--- config.mk ---
export PLATFORM = asap7
export DESIGN_NAME = seg7_scan_decoder_flat
export DESIGN_NICKNAME = d
export VERILOG_FILES = /design/src/rtl/seg7_scan_if.sv /design/src/rtl/seg7_scan_decoder.sv /design/src/flat_wrapper.sv
export SDC_FILE = /design/constraint.sdc
export NUM_CORES = 1
export LEC_CHECK = 0
export ABC_AREA = 1
export CAP_MARGIN = 15
export CORE_ASPECT_RATIO = 1.1
export CORE_UTILIZATION = 50
export CORNER = BC
export DETAILED_ROUTE_END_ITERATION = 6
export DONT_BUFFER_PORTS = 1
export HOLD_SLACK_MARGIN = 8.0
export MAX_ROUTING_LAYER = M5
export PLACE_DENSITY = 0.68
export SYNTH_ARGS = -nofsm -noshare
export SYNTH_HDL_FRONTEND = slang
export SYNTH_SLANG_ARGS = --single-unit
export TNS_END_PERCENT = 20
--- constraint.sdc ---
# times in ps, capacitances in fF
create_clock -name clk -period 240 [get_ports clk]
set_clock_uncertainty 15 [all_clocks]
set_input_delay 24 -clock clk [delete_from_list [all_inputs] [get_ports clk]]
set_output_delay 24 -clock clk [all_outputs]
set_load 0.5 [all_outputs]
--- src/rtl/seg7_scan_if.sv ---
// Bus between a multiplexed 7-segment display driver and the scan decoder.
// SEG7_DP_EN adds the decimal-point input and the per-digit point mask.
interface seg7_scan_if #(
    parameter int unsigned NDIG = 4
);
    logic [6:0]        seg_in;
    logic [NDIG-1:0]   dig_en;
    logic [4*NDIG-1:0] value;
    logic              value_valid;
    logic [NDIG-1:0]   blank_mask;
    logic              pat_err;
`ifdef SEG7_DP_EN
    logic              seg_dp;
    logic [NDIG-1:0]   dp_mask;

    modport master (
        output seg_in, dig_en, seg_dp,
        input  value, value_valid, blank_mask, pat_err, dp_mask
    );
    modport slave (
        input  seg_in, dig_en, seg_dp,
        output value, value_valid, blank_mask, pat_err, dp_mask
    );
`else
    modport master (
        output seg_in, dig_en,
        input  value, value_valid, blank_mask, pat_err
    );
    modport slave (
        input  seg_in, dig_en,
        output value, value_valid, blank_mask, pat_err
    );
`endif
endinterface

--- src/rtl/seg7_scan_decoder.sv ---
// Reads back a multiplexed active-low 7-segment display and rebuilds the shown hex frame.
// Define SEG7_DP_EN to also capture the decimal point of each digit.
module seg7_scan_decoder #(
    parameter int unsigned NDIG       = 4,
    parameter int unsigned STABLE_CYC = 8
) (
    input logic          clk,
    input logic          rst_n,
    seg7_scan_if.slave   bus
);
    localparam int unsigned IdxW = $clog2(NDIG);
`ifdef SEG7_DP_EN
    localparam int unsigned PatW = 8;
`else
    localparam int unsigned PatW = 7;
`endif
    localparam logic [7:0] StableCyc = 8'(STABLE_CYC);

    typedef enum logic [1:0] {StIdle, StSettle, StHeld} state_e;

    logic [PatW-1:0] pat_in;
`ifdef SEG7_DP_EN
    assign pat_in = {bus.seg_dp, bus.seg_in};
`else
    assign pat_in = bus.seg_in;
`endif

    logic [PatW-1:0]        pat_s1_q, pat_s2_q;
    logic [NDIG-1:0]        dig_s1_q, dig_s2_q;
    state_e                 state_q, state_d;
    logic [IdxW-1:0]        idx_q, idx_d;
    logic [PatW-1:0]        pat_q, pat_d;
    logic [NDIG-1:0]        dig_q, dig_d;
    logic [7:0]             cnt_q, cnt_d;
    logic [NDIG-1:0]        captured_q, captured_d;
    logic [NDIG-1:0][3:0]   shadow_q;
    logic [NDIG-1:0]        blank_sh_q;
    logic [4*NDIG-1:0]      value_q;
    logic [NDIG-1:0]        blank_q;
    logic                   valid_q;
    logic                   perr_q;

    logic [NDIG-1:0] dig_act;
    logic            one_hot;
    logic [IdxW-1:0] dig_idx;
    logic            changed;
    logic            accept;
    logic            code_ok;
    logic            code_blank;
    logic [3:0]      code_nib;
    logic            frame_done;

    assign dig_act = ~dig_s2_q;
    assign one_hot = (dig_act != '0) && ((dig_act & (dig_act - NDIG'(1))) == '0);
    assign changed = (dig_s2_q != dig_q) || (pat_s2_q != pat_q);

    always_comb begin
        dig_idx = '0;
        for (int unsigned i = 0; i < NDIG; i++) begin
            if (dig_act[i]) dig_idx = IdxW'(i);
        end
    end

    // Leaving IDLE, a change in SETTLE and a change in HELD all follow the same rule.
    always_comb begin
        state_d = state_q;
        idx_d   = idx_q;
        pat_d   = pat_q;
        dig_d   = dig_q;
        cnt_d   = cnt_q;
        accept  = 1'b0;
        if ((state_q == StIdle) || changed) begin
            dig_d = dig_s2_q;
            pat_d = pat_s2_q;
            if (one_hot) begin
                state_d = StSettle;
                idx_d   = dig_idx;
                cnt_d   = 8'd1;
            end else begin
                state_d = StIdle;
            end
        end else if (state_q == StSettle) begin
            if (cnt_q < StableCyc) cnt_d = cnt_q + 8'd1;
            if (cnt_q >= StableCyc - 8'd1) begin
                accept  = 1'b1;
                state_d = StHeld;
            end
        end
    end

    always_comb begin
        code_ok    = 1'b1;
        code_blank = 1'b0;
        code_nib   = 4'h0;
        case (pat_q[6:0])
            7'b1000000: code_nib = 4'h0;
            7'b1111001: code_nib = 4'h1;
            7'b0100100: code_nib = 4'h2;
            7'b0110000: code_nib = 4'h3;
            7'b0011001: code_nib = 4'h4;
            7'b0010010: code_nib = 4'h5;
            7'b0000010: code_nib = 4'h6;
            7'b1111000: code_nib = 4'h7;
            7'b0000000: code_nib = 4'h8;
            7'b0010000: code_nib = 4'h9;
            7'b0001000: code_nib = 4'hA;
            7'b0000011: code_nib = 4'hB;
            7'b0100111: code_nib = 4'hC;
            7'b0100001: code_nib = 4'hD;
            7'b0000110: code_nib = 4'hE;
            7'b1111111: begin
                code_nib   = 4'hF;
                code_blank = 1'b1;
            end
            default:    code_ok = 1'b0;
        endcase
    end

    // A digit accepted on the frame-complete cycle belongs to the next frame.
    assign frame_done = &captured_q;
    always_comb begin
        captured_d = frame_done ? '0 : captured_q;
        if (accept && code_ok) captured_d[idx_q] = 1'b1;
    end

    always_ff @(posedge clk or negedge rst_n) begin
        if (!rst_n) begin
            pat_s1_q   <= '1;
            pat_s2_q   <= '1;
            dig_s1_q   <= '1;
            dig_s2_q   <= '1;
            state_q    <= StIdle;
            idx_q      <= '0;
            pat_q      <= '0;
            dig_q      <= '1;
            cnt_q      <= '0;
            captured_q <= '0;
            shadow_q   <= '0;
            blank_sh_q <= '0;
            value_q    <= '0;
            blank_q    <= '0;
            valid_q    <= 1'b0;
            perr_q     <= 1'b0;
        end else begin
            pat_s1_q   <= pat_in;
            pat_s2_q   <= pat_s1_q;
            dig_s1_q   <= bus.dig_en;
            dig_s2_q   <= dig_s1_q;
            state_q    <= state_d;
            idx_q      <= idx_d;
            pat_q      <= pat_d;
            dig_q      <= dig_d;
            cnt_q      <= cnt_d;
            captured_q <= captured_d;
            if (accept && code_ok) begin
                shadow_q[idx_q]   <= code_nib;
                blank_sh_q[idx_q] <= code_blank;
            end
            if (frame_done) begin
                value_q <= shadow_q;
                blank_q <= blank_sh_q;
            end
            valid_q <= frame_done;
            perr_q  <= accept && !code_ok;
        end
    end

`ifdef SEG7_DP_EN
    logic [NDIG-1:0] dp_sh_q, dp_q;

    always_ff @(posedge clk or negedge rst_n) begin
        if (!rst_n) begin
            dp_sh_q <= '0;
            dp_q    <= '0;
        end else begin
            if (accept && code_ok) dp_sh_q[idx_q] <= ~pat_q[PatW-1];
            if (frame_done) dp_q <= dp_sh_q;
        end
    end

    assign bus.dp_mask = dp_q;
`endif

    assign bus.value       = value_q;
    assign bus.blank_mask  = blank_q;
    assign bus.value_valid = valid_q;
    assign bus.pat_err     = perr_q;
endmodule

--- src/flat_wrapper.sv ---
// flat-port wrapper written by rule: the top's interface ports become plain ports
module seg7_scan_decoder_flat 
#(
    parameter int unsigned NDIG       = 4,
    parameter int unsigned STABLE_CYC = 8
)
  (clk, rst_n, bus_seg_in, bus_dig_en, bus_value, bus_value_valid, bus_blank_mask, bus_pat_err);
  seg7_scan_if #(.NDIG(NDIG)) bus_i ();
  input logic clk;
  input logic rst_n;
  input wire logic [$bits(bus_i.seg_in)-1:0] bus_seg_in;
  input wire logic [$bits(bus_i.dig_en)-1:0] bus_dig_en;
  output wire logic [$bits(bus_i.value)-1:0] bus_value;
  output wire logic [$bits(bus_i.value_valid)-1:0] bus_value_valid;
  output wire logic [$bits(bus_i.blank_mask)-1:0] bus_blank_mask;
  output wire logic [$bits(bus_i.pat_err)-1:0] bus_pat_err;
  assign bus_i.seg_in = bus_seg_in;
  assign bus_i.dig_en = bus_dig_en;
  assign bus_value = bus_i.value;
  assign bus_value_valid = bus_i.value_valid;
  assign bus_blank_mask = bus_i.blank_mask;
  assign bus_pat_err = bus_i.pat_err;
  seg7_scan_decoder #(.NDIG(NDIG), .STABLE_CYC(STABLE_CYC)) u_core (.clk(clk), .rst_n(rst_n), .bus(bus_i));
endmodule
# [Word level (Yosys, flattened, before mapping)]
# Cells that the tools add are included.
[classes] add_sub_neg=2 muxes=25 eq_ne=19 reduce_logical=19 n_bitwise=3 n_lt_le_gt_ge=4
[op_table] operator="$pmux W4 S15" count=1
[op_table] operator="$mux W8" count=4
[op_table] operator="$eq A7 B6 Y1 const B" count=4
[op_table] operator="$eq A7 B7 Y1 const B" count=4
[op_table] operator="$eq A7 B5 Y1 const B" count=3
[op_table] operator="$bwmux W16" count=1
[op_table] operator="$reduce_or A16 Y1" count=1
[op_table] operator="$eq A7 B2 Y1 const B" count=2
[op_table] operator="$mux W4" count=3
[op_table] operator="$mux W2" count=5
[op_table] operator="$add A8 B1 Y8 const B" count=1
[op_table] operator="$demux W4 S2" count=1
[op_table] operator="$ge A8 B3 Y1 const B" count=1
[op_table] operator="$lt A8 B4 Y1 const B" count=1
[op_table] operator="$mux W1" count=8
[op_table] operator="$eq A7 B3 Y1 const B" count=1
[op_table] operator="$eq A7 B4 Y1 const B" count=1
[op_table] operator="$logic_not A7 Y1" count=1
[op_table] operator="$ne A7 B7 Y1" count=1
[op_table] operator="$reduce_bool A2 Y1" count=3
[op_table] operator="$and A4 B4 Y4" count=1
[op_table] operator="$bwmux W4" count=1
[op_table] operator="$logic_and A1 B1 Y1" count=4
[op_table] operator="$logic_not A4 Y1" count=1
[op_table] operator="other kinds (16)" count=18
[word_totals] ff_bits=91 inputBits=13

# [Depth between registers and ports, before layout]
# Gate-level depths: netlist of the first run.
[depth] word_depth=7 depth_mapped=12

# [Worst setup path after synthesis of the first run]
# OpenSTA, ideal clock, no wires.
[synth_path] kind="register to register" start="register u_core.pat_q[5]" end="register u_core.blank_sh_q[2]" period_less_slack_ps=231.0 required_time_ps=210.0 path_buffers=1 arrival_ps=201.0 stages_incl_launch_ff=11 slack_ps=9.0 path_cell_list="DFFASRHQNx1 > XOR2x2 > NOR2x1 > NAND2x2 > INVx2 > NAND2x2 > NOR2x2 > OAI21x1 > BUFx12f > NOR3x1 > NOR2x2"
[synth_via] elab_chain_cells=5
[synth_lines] element="from (decl)" line="seg7_scan_decoder.sv:32" rtl="logic [PatW-1:0] pat_q, pat_d;"
[synth_lines] element="from (signal assigned)" line="seg7_scan_decoder.sv:151" rtl="pat_q <= pat_d;"
[synth_lines] element="branches (longest 5 deep; another with $reduce_or A16 Y1)"
[synth_lines] element="to (signal, indexed assignment)" line="seg7_scan_decoder.sv:157" rtl="blank_sh_q[idx_q] <= code_blank;"
[synth_lines] element="to (decl)" line="seg7_scan_decoder.sv:37" rtl="logic [NDIG-1:0] blank_sh_q;"
# Several ways; the timed one is not identified.
# A chain may end at the register's enable or synchronous reset.

# [Worst setup path after layout of the first run]
[layout_path] start="register u_core.pat_q[1]" end="register u_core.shadow_q[12] (netlist bit)"
[layout_via] elab_chain_cells=5
[layout_lines] element="branches (longest 5 deep; another with $reduce_or A16 Y1)"
[layout_lines] element="to (signal, indexed assignment)" line="seg7_scan_decoder.sv:156" rtl="shadow_q[idx_q] <= code_nib;"
[layout_lines] element="to (decl)" line="seg7_scan_decoder.sv:36" rtl="logic [NDIG-1:0][3:0] shadow_q;"
# Several ways; the timed one is not identified.

==> results by stage, run 1 <==
Clocking:
- In this run the number of H-tree levels came out at 3.
- The number of CTS-inserted buffers is 9.
- The clock sink count is 91.
- The TritonCTS clock tree is done.
- The cell at the root of the clock tree is BUFx4.
- The clock input transition at the sequential cells of the worst setup and hold paths is 18 ps.
- The longest clock path from root to sink contains 2 buffers.
- At the later pin of the worst-skew pair, clock insertion delay measures 48 ps.

Finish:
- The repair_antennas step left the layout with diodes totalling 0.
- In the final layout, the share of cells above drive strength 1 is 0.272.
- The footprint of the flip-flops and latches is around 34 um2.
- The final core utilization is 0.620.
- Once layout is done, the placed cells without fillers occupy approximately 84 um2.
- The area of the multi-input gates is around 29 um2.
- The net count reported at finish is 670.
- From synthesis to final layout, the design area changed by 21.7%.
- In the layout the commonest cells are DFFASRHQNx1 (91), TIEHIx1 (91), INVx1 (85).
- The count of filler cells inserted in the layout is between 700 and 800.

Min path:
- The worst hold path terminates at u_core.dig_s2_q[3].
- Counting instances, the worst hold path has a depth of 1.
- The class of the tightest hold or removal check is flop to flop.
- The origin of the worst min-delay path is u_core.dig_s1_q[3].

Worst setup path:
- The cell repeated most along the worst path is AOI21x1.
- The number of cells on the worst reg-to-reg path is 11.
- The critical path crosses 11 cells after its start point.
- The required time reported for the critical path endpoint is 258 ps.
- Data arrives at the worst endpoint at roughly 260 ps.
- Grouping stages by cell kind, the critical path spends the most delay in simple AND/OR/NAND/NOR gates.
- In this run the critical register-to-register path is captured at u_core.shadow_q[12].
- The startpoint kind of the worst setup timing path is a flop.
- The critical path is of the flop to flop type.
- The reg-to-reg critical path startpoint is u_core.pat_q[1].
- The critical path goes through BUFx3, AND2x2, NAND2x1, AOI21x1, INVx2, NAND2x2, NOR2x2, AOI21x1, BUFx6f, AOI21x1, NOR2x2.
- The maximum fanout count along the critical path is 7.
- The slowest stage cell on the critical path is DFFASRHQNx1.
- STA classifies the critical path endpoint as a flop.
- The number of buffer and inverter instances along the worst setup path is 3.
- In this run the register-to-register setup slack is 2 ps.
- The delay of the slowest critical-path stage is ~50 ps.

Placement:
- The routability congestion estimate from global placement is approximately 0.53.
- After detailed placement, the total cell area comes to ~77 um2.
- The HPWL after detailed placement is about 740 um.
- The number of buffers added on ports is 0.

STA:
- The post-route setup TNS is 0 ps.
- Setup repair after global routing could not meet its margin everywhere.
- For this run, the top clock speed supported by timing is 4210 MHz.
- The count of final setup violators is 0.
- Hold timing on the final database bottoms out at a slack of 15.6 ps.
- The hold violation count in the final report came to 0.
- The max-slew headroom at the worst pin is 0.267.
- The max-slew violation count is 0.
- The actual transition at the worst max-transition pin is between 200 and 250 ps.
- The minimum clock period is roughly 240 ps.
- Dividing the final minimum period by the clock period gives 0.990.

Die:
- The die extent in y is around 14 um.
- The die covers 190 um2.
- The core region is approximately 140 um2.
- The die is between 10 and 15 um wide.
- The row count is 45.
- The top-level I/O count is 35.
- The initial standard-cell utilization of the core is 0.510.

Drt:
- The mean number of vias per cell is 5.44.
- The overall via count from detail_route is between 4000 and 5000.
- The post-detailed-route DRC marker count is 0.
- The final layout contains routed wiring with a total length of about 1.0 mm.
- The number of routed nets with antenna violations is 0.
- The pre-antenna-repair detailed-routing pass consisted of 2 iterations.
- The mean routed wirelength per cell is between 1 and 1.5 um.
- The violation count after the first detailed-route iteration is 90.

Pwr:
- The static leakage is 39.8 nW.
- VDD sags by at most roughly 5 mV.
- In this run the power density over the cells is between 10000 and 15000 mW/mm2.
- The total power is roughly 0.00087 W.

GRT:
- The via count of the first global-routing pass came to approximately 4100.
- The first global-routing pass estimated between 1.5 and 2 mm of wire.
- The global-route total usage across every layer is 0.0939.
- Entering global routing, the biggest net connects 70 pins.
- After global routing the overflow that remains totals 0.

Synth:
- For this run, the number of Yosys warnings is 1.
- After synthesis, the cell types taking the most area are DFFASRHQNx1 (50%), NOR2x1 (9.2%), INVx1 (5.4%), NAND2x1 (4.8%), AOI21x1 (4.4%).
- Of the post-synthesis cell area, the dominant cell type holds 0.498.
- The average cell area after synthesis is 0.149 um2.
- The number of distinct library cell variants in the gate-level netlist after synthesis is 30.
- The flip-flop and latch count after synthesis is 91.
- For this run, the register share of the synthesized area comes to 0.498.
- In the synthesized netlist, the number of instances is ~460.
- Of all cell types, the one taking the most synthesized area is DFFASRHQNx1.
- The mapped netlist covers 69.2 um2.

Run:
- The number of max-capacitance violations reported is 0.

Outcome:
- The run finished with clean final reports.
==> layer usage <==
| layer | routed length, um | vias to the layer above | global-route usage |
|---|---|---|---|
| M1 | - | 1688 | - |
| M2 | 381 | 2270 | 0.144 |
| M3 | 597 | 93 | 0.164 |
| M4 | 46 | 22 | 0.0179 |
| M5 | 22 | 0 | 0.0228 |
| M6 | 0 | 0 | - |
| M7 | 0 | - | - |
==> repair_timing <==
item	CTS	global route
hold buffers	72	0
endpoints found under the hold margin	102	0
setup buffers	0	6
setup endpoints to repair	0	21
==> flip-flops by register name, indices dropped and copies added, names as in the netlist, 7 cells and up <==
name and flops:
u_core.pat_s1_q 7, u_core.cnt_q 8, u_core.pat_s2_q 7, u_core.bus.value 16, u_core.shadow_q 16, u_core.pat_q 7
==> where the power goes <==
part | internal, W | switching (W) | total (W)
Sequential | 0.000382 | 0.0000124 | 0.000394
Combinational | 0.0000685 | 0.000116 | 0.000184
Clock | 0.000124 | 0.000171 | 0.000295
==> cell type report <==
type	instances	area share
clock buffer	13	0.0156
inverter	95	0.0514
multi-input combinational	263	0.341
sequential	91	0.409
tap	90	0.0311
tie	91	0.0472
timing repair buffer	106	0.104
==> cell usage after synthesis, drive strengths merged <==
cell type	instances
OA21	1
OAI22	6
XOR2	7
TIEHI	1
BUF	14
NAND2	48
OR2	2
AO21	26
DFFASRHQN	91
AND3	8
XNOR2	5
AOI21	26
AND2	7
NOR2	93
AOI22	1
AOI211	1
OAI21	8
INV	95
AND4	8
NOR3	13
NAND3	3
==> cell families after synthesis <==
kind of cell	count (synthesis)	share of synthesized area
DFF	91	0.498
buffers and inverters	109	0.0885
other	1	0.000632
and+or+nand+nor	182	0.275
AOI/OAI and AO/OA	69	0.109
xor gates and xnor gates	12	0.0289
==> how the worst max path moves through the flow <==
stage | to | slack, ps | start
3_5_place_dp | u_core.blank_sh_q[0] | 6 | u_core.pat_q[5]
4_1_cts | u_core.blank_sh_q[0] | 3 | u_core.pat_q[5]
3_3_place_gp | u_core.blank_sh_q[3] | 10 | u_core.pat_q[5]
6_report | u_core.shadow_q[12] | 2 | u_core.pat_q[1]
5_1_grt | u_core.blank_sh_q[0] | -6 | u_core.pat_q[1]
2_1_floorplan | u_core.blank_sh_q[2] | 9 | u_core.pat_q[5]
==> per-stage QoR <==
step                      setup slack (ps)  std cells
after global placement                9.86        657
after global routing                 -6.45        749
after detailed placement              6.37        657
after floorplan                       9.01        554
after CTS                             2.76        742
final                                 2.36        749
Power figures use the tool's default switching activity.
==> run 2: changes to the inputs <==
--- a/config.mk
+++ b/config.mk
@@ -5,7 +5,6 @@
 export SDC_FILE = /design/constraint.sdc
 export NUM_CORES = 1
 export LEC_CHECK = 0
-export ABC_AREA = 1
 export CAP_MARGIN = 15
 export CORE_ASPECT_RATIO = 1.1
 export CORE_UTILIZATION = 50
==> run 2 against run 1 <==
Compared with the run above: the run now ends with negative setup slack unresolved; largest power group unchanged; worst hold slack lost 1.5 ps; worst setup slack lost 21 ps; critical endpoint is now u_core.shadow_q[9]; via count shrank 2.9%; clock power grew 18%.
==> results by stage, run 2 <==
Outcome:
- The flow ran to the end, but the final reports show violations.
- The checks that failed: negative setup slack.

Synth:
- The dominant cell by count in the synthesized netlist is DFFASRHQNx1.
- The number of different library cells used by synthesis comes to 37.
- The top cell type by total area after synthesis is DFFASRHQNx1.
- The flip-flop and latch count after synthesis is a little over 90.
- For this run, the leading register cell type out of synthesis is DFFASRHQNx1.
- The cell count after synthesis is about 380.
- The sequential share of the synthesized area is 0.568.
- Counting instances in the post-synthesis netlist gives the leading cell types as DFFASRHQNx1 (91), INVx1 (68), OA21x2 (42), NAND2x1 (40), NOR2x1 (20).
- Averaged over all synthesized cells, the footprint is 0.161 um2.
- The number of synthesis warnings is 1.
- In the post-synthesis netlist, the biggest area contributors are DFFASRHQNx1 (57%), OA21x2 (7.1%), NAND2x1 (5.8%), INVx1 (4.9%), NOR2x1 (2.9%).
- After synthesis the cells add up to about 61 um2.
- The area share of the largest cell type after synthesis is 0.568.
- The post-synthesis async set-or-reset flop share is 1.00.

STA:
- Setup violations remaining at the end of the flow were counted as 28.
- The final worst-path cycle share is 1.08.
- Setup repair after global routing could not meet its margin everywhere.
- After layout, the minimum clock period comes to around 260 ps.
- The worst pin sits at a relative slew slack of 0.264.
- The max-slew violation count was 0.
- The maximum clock frequency is around 3900 MHz.
- The hold violation count in the final report is 0.
- The final hold slack is approximately 14 ps.
- For the pin with the worst max-slew slack, the measured transition is ~240 ps.
- In the post-route analysis, the smallest setup slack over all paths is -19.1 ps.

Die:
- The floorplan step defined a die boundary enclosing approximately 170 um2.
- The die is around 13 um wide.
- The row count is 42.
- For this configuration, the core starts out at a cell density of 0.511.
- The die extent in y is roughly 14 um.
- The top-level I/O count is 35.
- The total core area is between 100 and 150 um2.

GRT:
- The via count of the first global-routing pass is slightly below 4000.
- The pin count of the biggest net entering global routing is 70.
- The first global-routing pass estimated 1.76 mm of wire.
- The global-route total usage across every layer is 0.106.
- For this run the aggregate overflow at the end of global routing stands at 0.

Placement:
- The estimated wirelength of the detail-placed design is ~660 um.
- The area after detailed placement is between 60 and 70 um2.
- The number of buffers added on ports is 0.
- The routability congestion estimate from global placement is just over 0.6.

Drt:
- Detailed routing inserted a total of around 4000 vias.
- The violation count after the first detailed-route iteration is 81.
- The mean number of vias per cell is a little under 6.
- In this run the remaining antenna-violating nets after routing total 0.
- The number of search-and-repair iterations in the first detailed-routing pass is 4.
- The post-detailed-route DRC marker count is 0.
- The final layout contains routed wiring with a total length of 1.04 mm.
- After detailed routing, the average wire length per cell comes to 1.53 um.

Clocking:
- The clock passes through at most 2 buffers.
- The TritonCTS clock tree is done.
- The clock sink count is 91.
- Clock tree synthesis selected as its root buffer the cell BUFx4.
- The deepest level of the CTS H-tree is 3.
- The number of CTS-inserted buffers is 9.
- Clock-pin slew was measured on the worst setup and hold paths at 22 ps.
- The later-pin clock latency in the skew report is approximately 49 ps.

Finish:
- The layout has 599 filler cells.
- The footprint of the flip-flops and latches is ~34 um2.
- The final layout contains 603 nets.
- The area of the multi-input gates is between 20 and 25 um2.
- The proportion of layout cells with a drive suffix above 1 is 0.402.
- In the layout the commonest cells are DFFASRHQNx1 (91), TIEHIx1 (91), BUFx2 (71).
- The area growth from synthesis to final layout is 29.3%.
- The finished cells cover a little under 80 um2.
- The repair_antennas step left the layout with diodes totalling 0.

Worst setup path:
- Of all nets on the critical path, the largest fanout is 6.
- The classification of the worst setup path is flop to flop.
- At the worst endpoint, the required time is between 200 and 300 ps.
- Data on the critical path arrives at its endpoint at between 200 and 300 ps.
- STA classifies the critical path endpoint as a flop.
- The cell depth of the worst flop-to-flop path is 9.
- The startpoint kind of the worst setup timing path is a flop.

Min path:
- Along the worst hold path, the cell count comes to 1.
- The class of the tightest hold or removal check is flop to flop.

Pwr:
- The power per unit of standard cell area is around 11000 mW/mm2.
- Total power for the finished layout comes to a little under 0.0009 W.
- The highest ir drop seen on vdd is between 6 and 7 mV.
- The static leakage is between 40 and 50 nW.

Run:
- The number of max-capacitance violations reported is 0.
-- run 2: changes by cell type in the layout (fill, tap and decap cells not counted), sizes merged, moves of 11 or more --
cell	change
NOR2	-71
OA21	+41
AO21	-15
INV	-22
BUF	+17
NOR3	-11
AOI21	-24
-- run 2: where the power goes --
part           switching [W]  internal (W)
logic              0.0000726     0.0000655
clock network       0.000211      0.000136
registers          0.0000116      0.000378
total               0.000295      0.000580
-- run 2: kinds of logic (layout without fill, tap and decap cells) --
| logic type | after synthesis | after routing | share of synthesized area |
|---|---|---|---|
| xor+xnor | 13 | 13 | 0.0346 |
| simple gates | 113 | 113 | 0.178 |
| flops | 91 | 91 | 0.568 |
| compound gates | 74 | 77 | 0.138 |
| other cells | 1 | 91 | 0.000721 |
| buf+inv | 84 | 210 | 0.0798 |
-- run 2: per-layer routing --
metal	vias to the layer above	routed length, um	track usage
M1	1550	-	-
M2	2214	381	0.169
M3	168	574	0.182
M4	22	67	0.0213
M5	0	19	0.0209
M6	0	0	-
M7	-	0	-
-- run 2: per-stage QoR --
stage                     instances  TNS [ps]   util  setup slack [ps]
after floorplan                 466      -227      -             -12.0
after global placement          574      -281  0.579             -14.7
after detailed placement        574      -308  0.579             -14.8
after CTS                       676      -346  0.655             -17.0
after global routing            679      -514  0.660             -24.6
final                           679      -354  0.660             -19.1
-- run 2: final timing paths --
check	from	slack, ps	endpoint
min	u_core.pat_s1_q[5]	14	u_core.pat_s2_q[5]
min reg2reg	u_core.pat_s1_q[5]	14	u_core.pat_s2_q[5]
min in group asynchronous	rst_n	38	u_core.dig_q[1]
max	u_core.pat_q[3]	-19	u_core.shadow_q[9]
max reg2reg	u_core.pat_q[3]	-19	u_core.shadow_q[9]
max in group asynchronous	rst_n	72	u_core.dig_s1_q[2]
-- run 2: timing repair --
item,in CTS,in global routing
gates cloned,3,0
setup endpoints to repair,35,35
setup buffers,11,3
hold buffers,72,0
endpoints found under the hold margin,102,0
pin swaps,15,15
-- run 2: cell type report --
cell class / count / area share
timing repair buffer: 126 / 0.132
tap: 84 / 0.0312
sequential: 91 / 0.440
inverter: 68 / 0.0379
tie: 91 / 0.0507
clock buffer: 10 / 0.0147
clock inverter: 6 / 0.00966
multi-input combinational: 203 / 0.284
-- run 2: critical path: stages (launching register included) --
cell,delay (ps)
DFFASRHQNx1,55
OR4x2,40
BUFx6f,16
NOR3x1,9
OR3x2,18
NOR3x2,18
BUFx6f,17
AO211x2,25
NAND2x1,11
OA21x2,17
==> run 3: changes to the inputs <==
--- a/config.mk
+++ b/config.mk
@@ -7,13 +7,14 @@
 export LEC_CHECK = 0
 export CAP_MARGIN = 15
 export CORE_ASPECT_RATIO = 1.1
-export CORE_UTILIZATION = 50
+export CORE_UTILIZATION = 55
 export CORNER = BC
+export CTS_CLUSTER_SIZE = 20
 export DETAILED_ROUTE_END_ITERATION = 6
 export DONT_BUFFER_PORTS = 1
 export HOLD_SLACK_MARGIN = 8.0
 export MAX_ROUTING_LAYER = M5
-export PLACE_DENSITY = 0.68
+export PLACE_DENSITY = 0.75
 export SYNTH_ARGS = -nofsm -noshare
 export SYNTH_HDL_FRONTEND = slang
 export SYNTH_SLANG_ARGS = --single-unit
==> run 3 against run 2 <==
Compared with the run above: the run ends with negative hold slack, negative setup slack unresolved; register-to-register slack improved by 3 ps; first-iteration DRC count shrank 2.5%; design area decreased by 2.1%; fmax increased by 1.3%; worst hold slack got worse by 16 ps; flip-flop and latch count stayed put; global-route usage rose by 0.40 points.
==> results by stage, run 3 (same netlist as run 2, synthesis figures left out) <==
Clocking:
- The clock sink count is just over 90.
- The number of buffers between clock root and the deepest sink is 2.
- The TritonCTS clock tree is done.
- The cell at the root of the clock tree is BUFx4.
- At the later pin of the worst-skew pair, clock insertion delay measures 49 ps.
- TritonCTS created 9 clock buffers.
- The clock input transition at the sequential cells of the worst setup and hold paths is between 15 and 20 ps.
- The deepest level of the CTS H-tree is 3.

STA:
- Setup repair after global routing could not meet its margin everywhere.
- The hold violation count in the final report was 2.
- Headroom to the max-slew limit came out at 0.269.
- The worst path in the final design needs a cycle of 256 ps, including I/O delays and setup.
- Static timing analysis puts the maximum clock frequency at just under 4000 MHz.
- The count of final setup violators is 28.
- In the finished design, the share of the clock period the worst path needs comes to 1.07.
- At the pin with the least slew margin, the transition time is between 200 and 250 ps.
- Setup slack on the critical path of the routed design comes to -15.7 ps.
- The max-slew violation count is 0.
- The post-route setup TNS is -312 ps.
- Final hold analysis gives a worst-case slack of -1.90 ps.

Worst setup path:
- The kind of capture point of the worst setup path is a flop.
- The critical path is of the flop to flop type.
- The delay of the slowest critical-path stage is 56 ps.
- Grouping stages by cell kind, the critical path spends the most delay in simple AND/OR/NAND/NOR gates.
- The signal on the critical path passes through XOR2x2, OR3x1, OR4x2, OR3x2, AO211x2, BUFx6f, NAND2x1, OA21x2.
- Along the worst path, the maximum fanout reaches 5.
- The startpoint kind of the worst setup timing path is a flop.
- The required time reported for the critical path endpoint is between 200 and 300 ps.
- The number of buffers and inverters on the critical path is 1.
- The arrival time at the worst endpoint is about 280 ps.
- The slowest stage cell on the critical path is DFFASRHQNx1.

GRT:
- The total congestion overflow is 0.
- The via count of the first global-routing pass is around 3800.
- In the global route stage, overall resource usage came out at 0.110.
- Entering global routing, the biggest net connects 92 pins.
- The first-pass GRT wire length is about 1.7 mm.

Pwr:
- VDD sags by at most roughly 5.1 mV.
- The net switching power of the design is 0.000280 W.
- Summing internal, switching and leakage power gives about 0.0009 W.
- The switching share of total power is 0.313.
- The internal power of the cells totals 0.000615 W.
- The static leakage is a little under 40 nW.
- In this run the power density over the cells is 11700 mW/mm2.
- The clock share of power is 0.419.
- The combinational share of power is 0.145.
- The proportion of power drawn by flip-flops and latches is 0.436.

Finish:
- The library cells used most frequently in the layout, excluding fill and tap cells, are DFFASRHQNx1 (91), TIEHIx1 (91), BUFx2 (68).
- The net count reported at finish is approximately 590.
- The number of antenna diodes in the final layout is 0.
- Of the cells placed in the final design, the portion with a size suffix greater than 1 is 0.389.
- The area growth from synthesis to final layout is 26.6%.
- The area of the multi-input gates is between 20 and 25 um2.
- The footprint of the flip-flops and latches is ~34 um2.
- The count of filler cells inserted in the layout is between 500 and 600.
- The final design area excluding fillers is a little under 80 um2.

Run:
- The number of max-capacitance violations reported is 0.

Min path:
- The class of the tightest hold or removal check is primary input to asynchronous set/reset pin.

Placement:
- In this run the cell area measured after placement is roughly 68 um2.
- The routability congestion estimate from global placement is roughly 0.6.
- OpenSTA, run right after detailed placement, puts the worst setup slack at -16.8 ps.
- The number of buffers added on ports is 0.
- The wire-length estimate of the detail-placed layout is between 600 and 700 um.

Drt:
- The mean routed wirelength per cell is between 1.5 and 2 um.
- Summed over all layers, the routed wires come to between 1 and 1.5 mm.
- The mean number of vias per cell is about 6.
- The overall via count from detail_route is around 3900.
- The detailed router finished its first iteration with 79 violations.
- Once detail routing completed, the nets flagged for antenna violations numbered 0.
- For this run, design rule violations remaining after detail routing come to 0.
- The pre-antenna-repair detailed-routing pass consisted of 4 iterations.

Die:
- The die width is 12.0 um.
- The initial standard-cell utilization of the core is 0.565.
- The core region is 107 um2.
- 35 I/O pins were placed.
- The initialized floorplan defines 40 standard-cell rows.
- In this run the vertical extent of the chip is about 13 um.
- The floorplan step defined a die boundary enclosing between 150 and 200 um2.

Outcome:
- The run finished, with violations left.
- The checks that failed: negative hold slack, negative setup slack.
==> run 3: cell count changes in the layout (fill, tap and decap cells not counted), moves of 3 or more <==
cell and change:
BUFx3 -13, BUFx6f +3, BUFx2 -3, AO211x2 -3
==> run 3: per-layer routing <==
metal	vias up	part of all wire	global-route usage	wire length, um
M1	1510	-	-	-
M4	30	0.050	0.0189	51
M2	2184	0.34	0.154	347
M7	-	0	-	0
M5	0	0.026	0.0279	27
M3	154	0.58	0.205	596
M6	0	0	-	0
==> run 3: worst paths after layout <==
path                                         start                endpoint  slack [ps]  cells after the start
min in group clk                u_core.pat_s1_q[6]      u_core.pat_s2_q[6]          15                      1
worst max register to register     u_core.pat_q[4]     u_core.shadow_q[10]         -16                      8
worst min register to register  u_core.pat_s1_q[6]      u_core.pat_s2_q[6]          15                      1
worst max-delay path               u_core.pat_q[4]     u_core.shadow_q[10]         -16                      8
worst min-delay path                         rst_n  u_core.bus.value_valid          -2                      4
max in group asynchronous                    rst_n      u_core.pat_s2_q[4]          92                      4
==> run 3: power by group through the flow <==
stage | Sequential [W] | Combinational, W | Clock (W)
after floorplan | 0.000400 | 0.0000749 | 0
after global placement | 0.000402 | 0.0000853 | 0
after detailed placement | 0.000402 | 0.0000863 | 0
after CTS | 0.000391 | 0.000125 | 0.000377
after global routing | 0.000391 | 0.000136 | 0.000391
final | 0.000391 | 0.000130 | 0.000375
==> run 3: area by class of cell <==
cell class | count | area share
multi-input combinational | 200 | 0.281
clock inverter | 4 | 0.00475
timing repair buffer | 113 | 0.123
tap | 80 | 0.0304
sequential | 91 | 0.449
clock buffer | 12 | 0.0203
inverter | 68 | 0.0389
tie | 91 | 0.0518
==> run 3: stage by stage <==
| step | util | instances |
|---|---|---|
| CTS | 0.712 | 657 |
| detailed placement | 0.637 | 566 |
| global placement | 0.637 | 566 |
| floorplan | - | 466 |
| finish | 0.716 | 659 |
| global route | 0.716 | 659 |
==> run 3: worst reg2reg max path: stages (launching register included) <==
cell	delay, ps
DFFASRHQNx1	56
XOR2x2	24
OR3x1	20
OR4x2	33
OR3x2	30
AO211x2	24
BUFx6f	17
NAND2x1	8
OA21x2	17
==> run 3: repair_timing <==
item                                    in CTS  in global routing
setup buffers                                5                  2
endpoints found under the setup margin      31                 35
pin swaps                                   13                 14
hold buffers                                70                  0
hold endpoints to repair                   102                  0
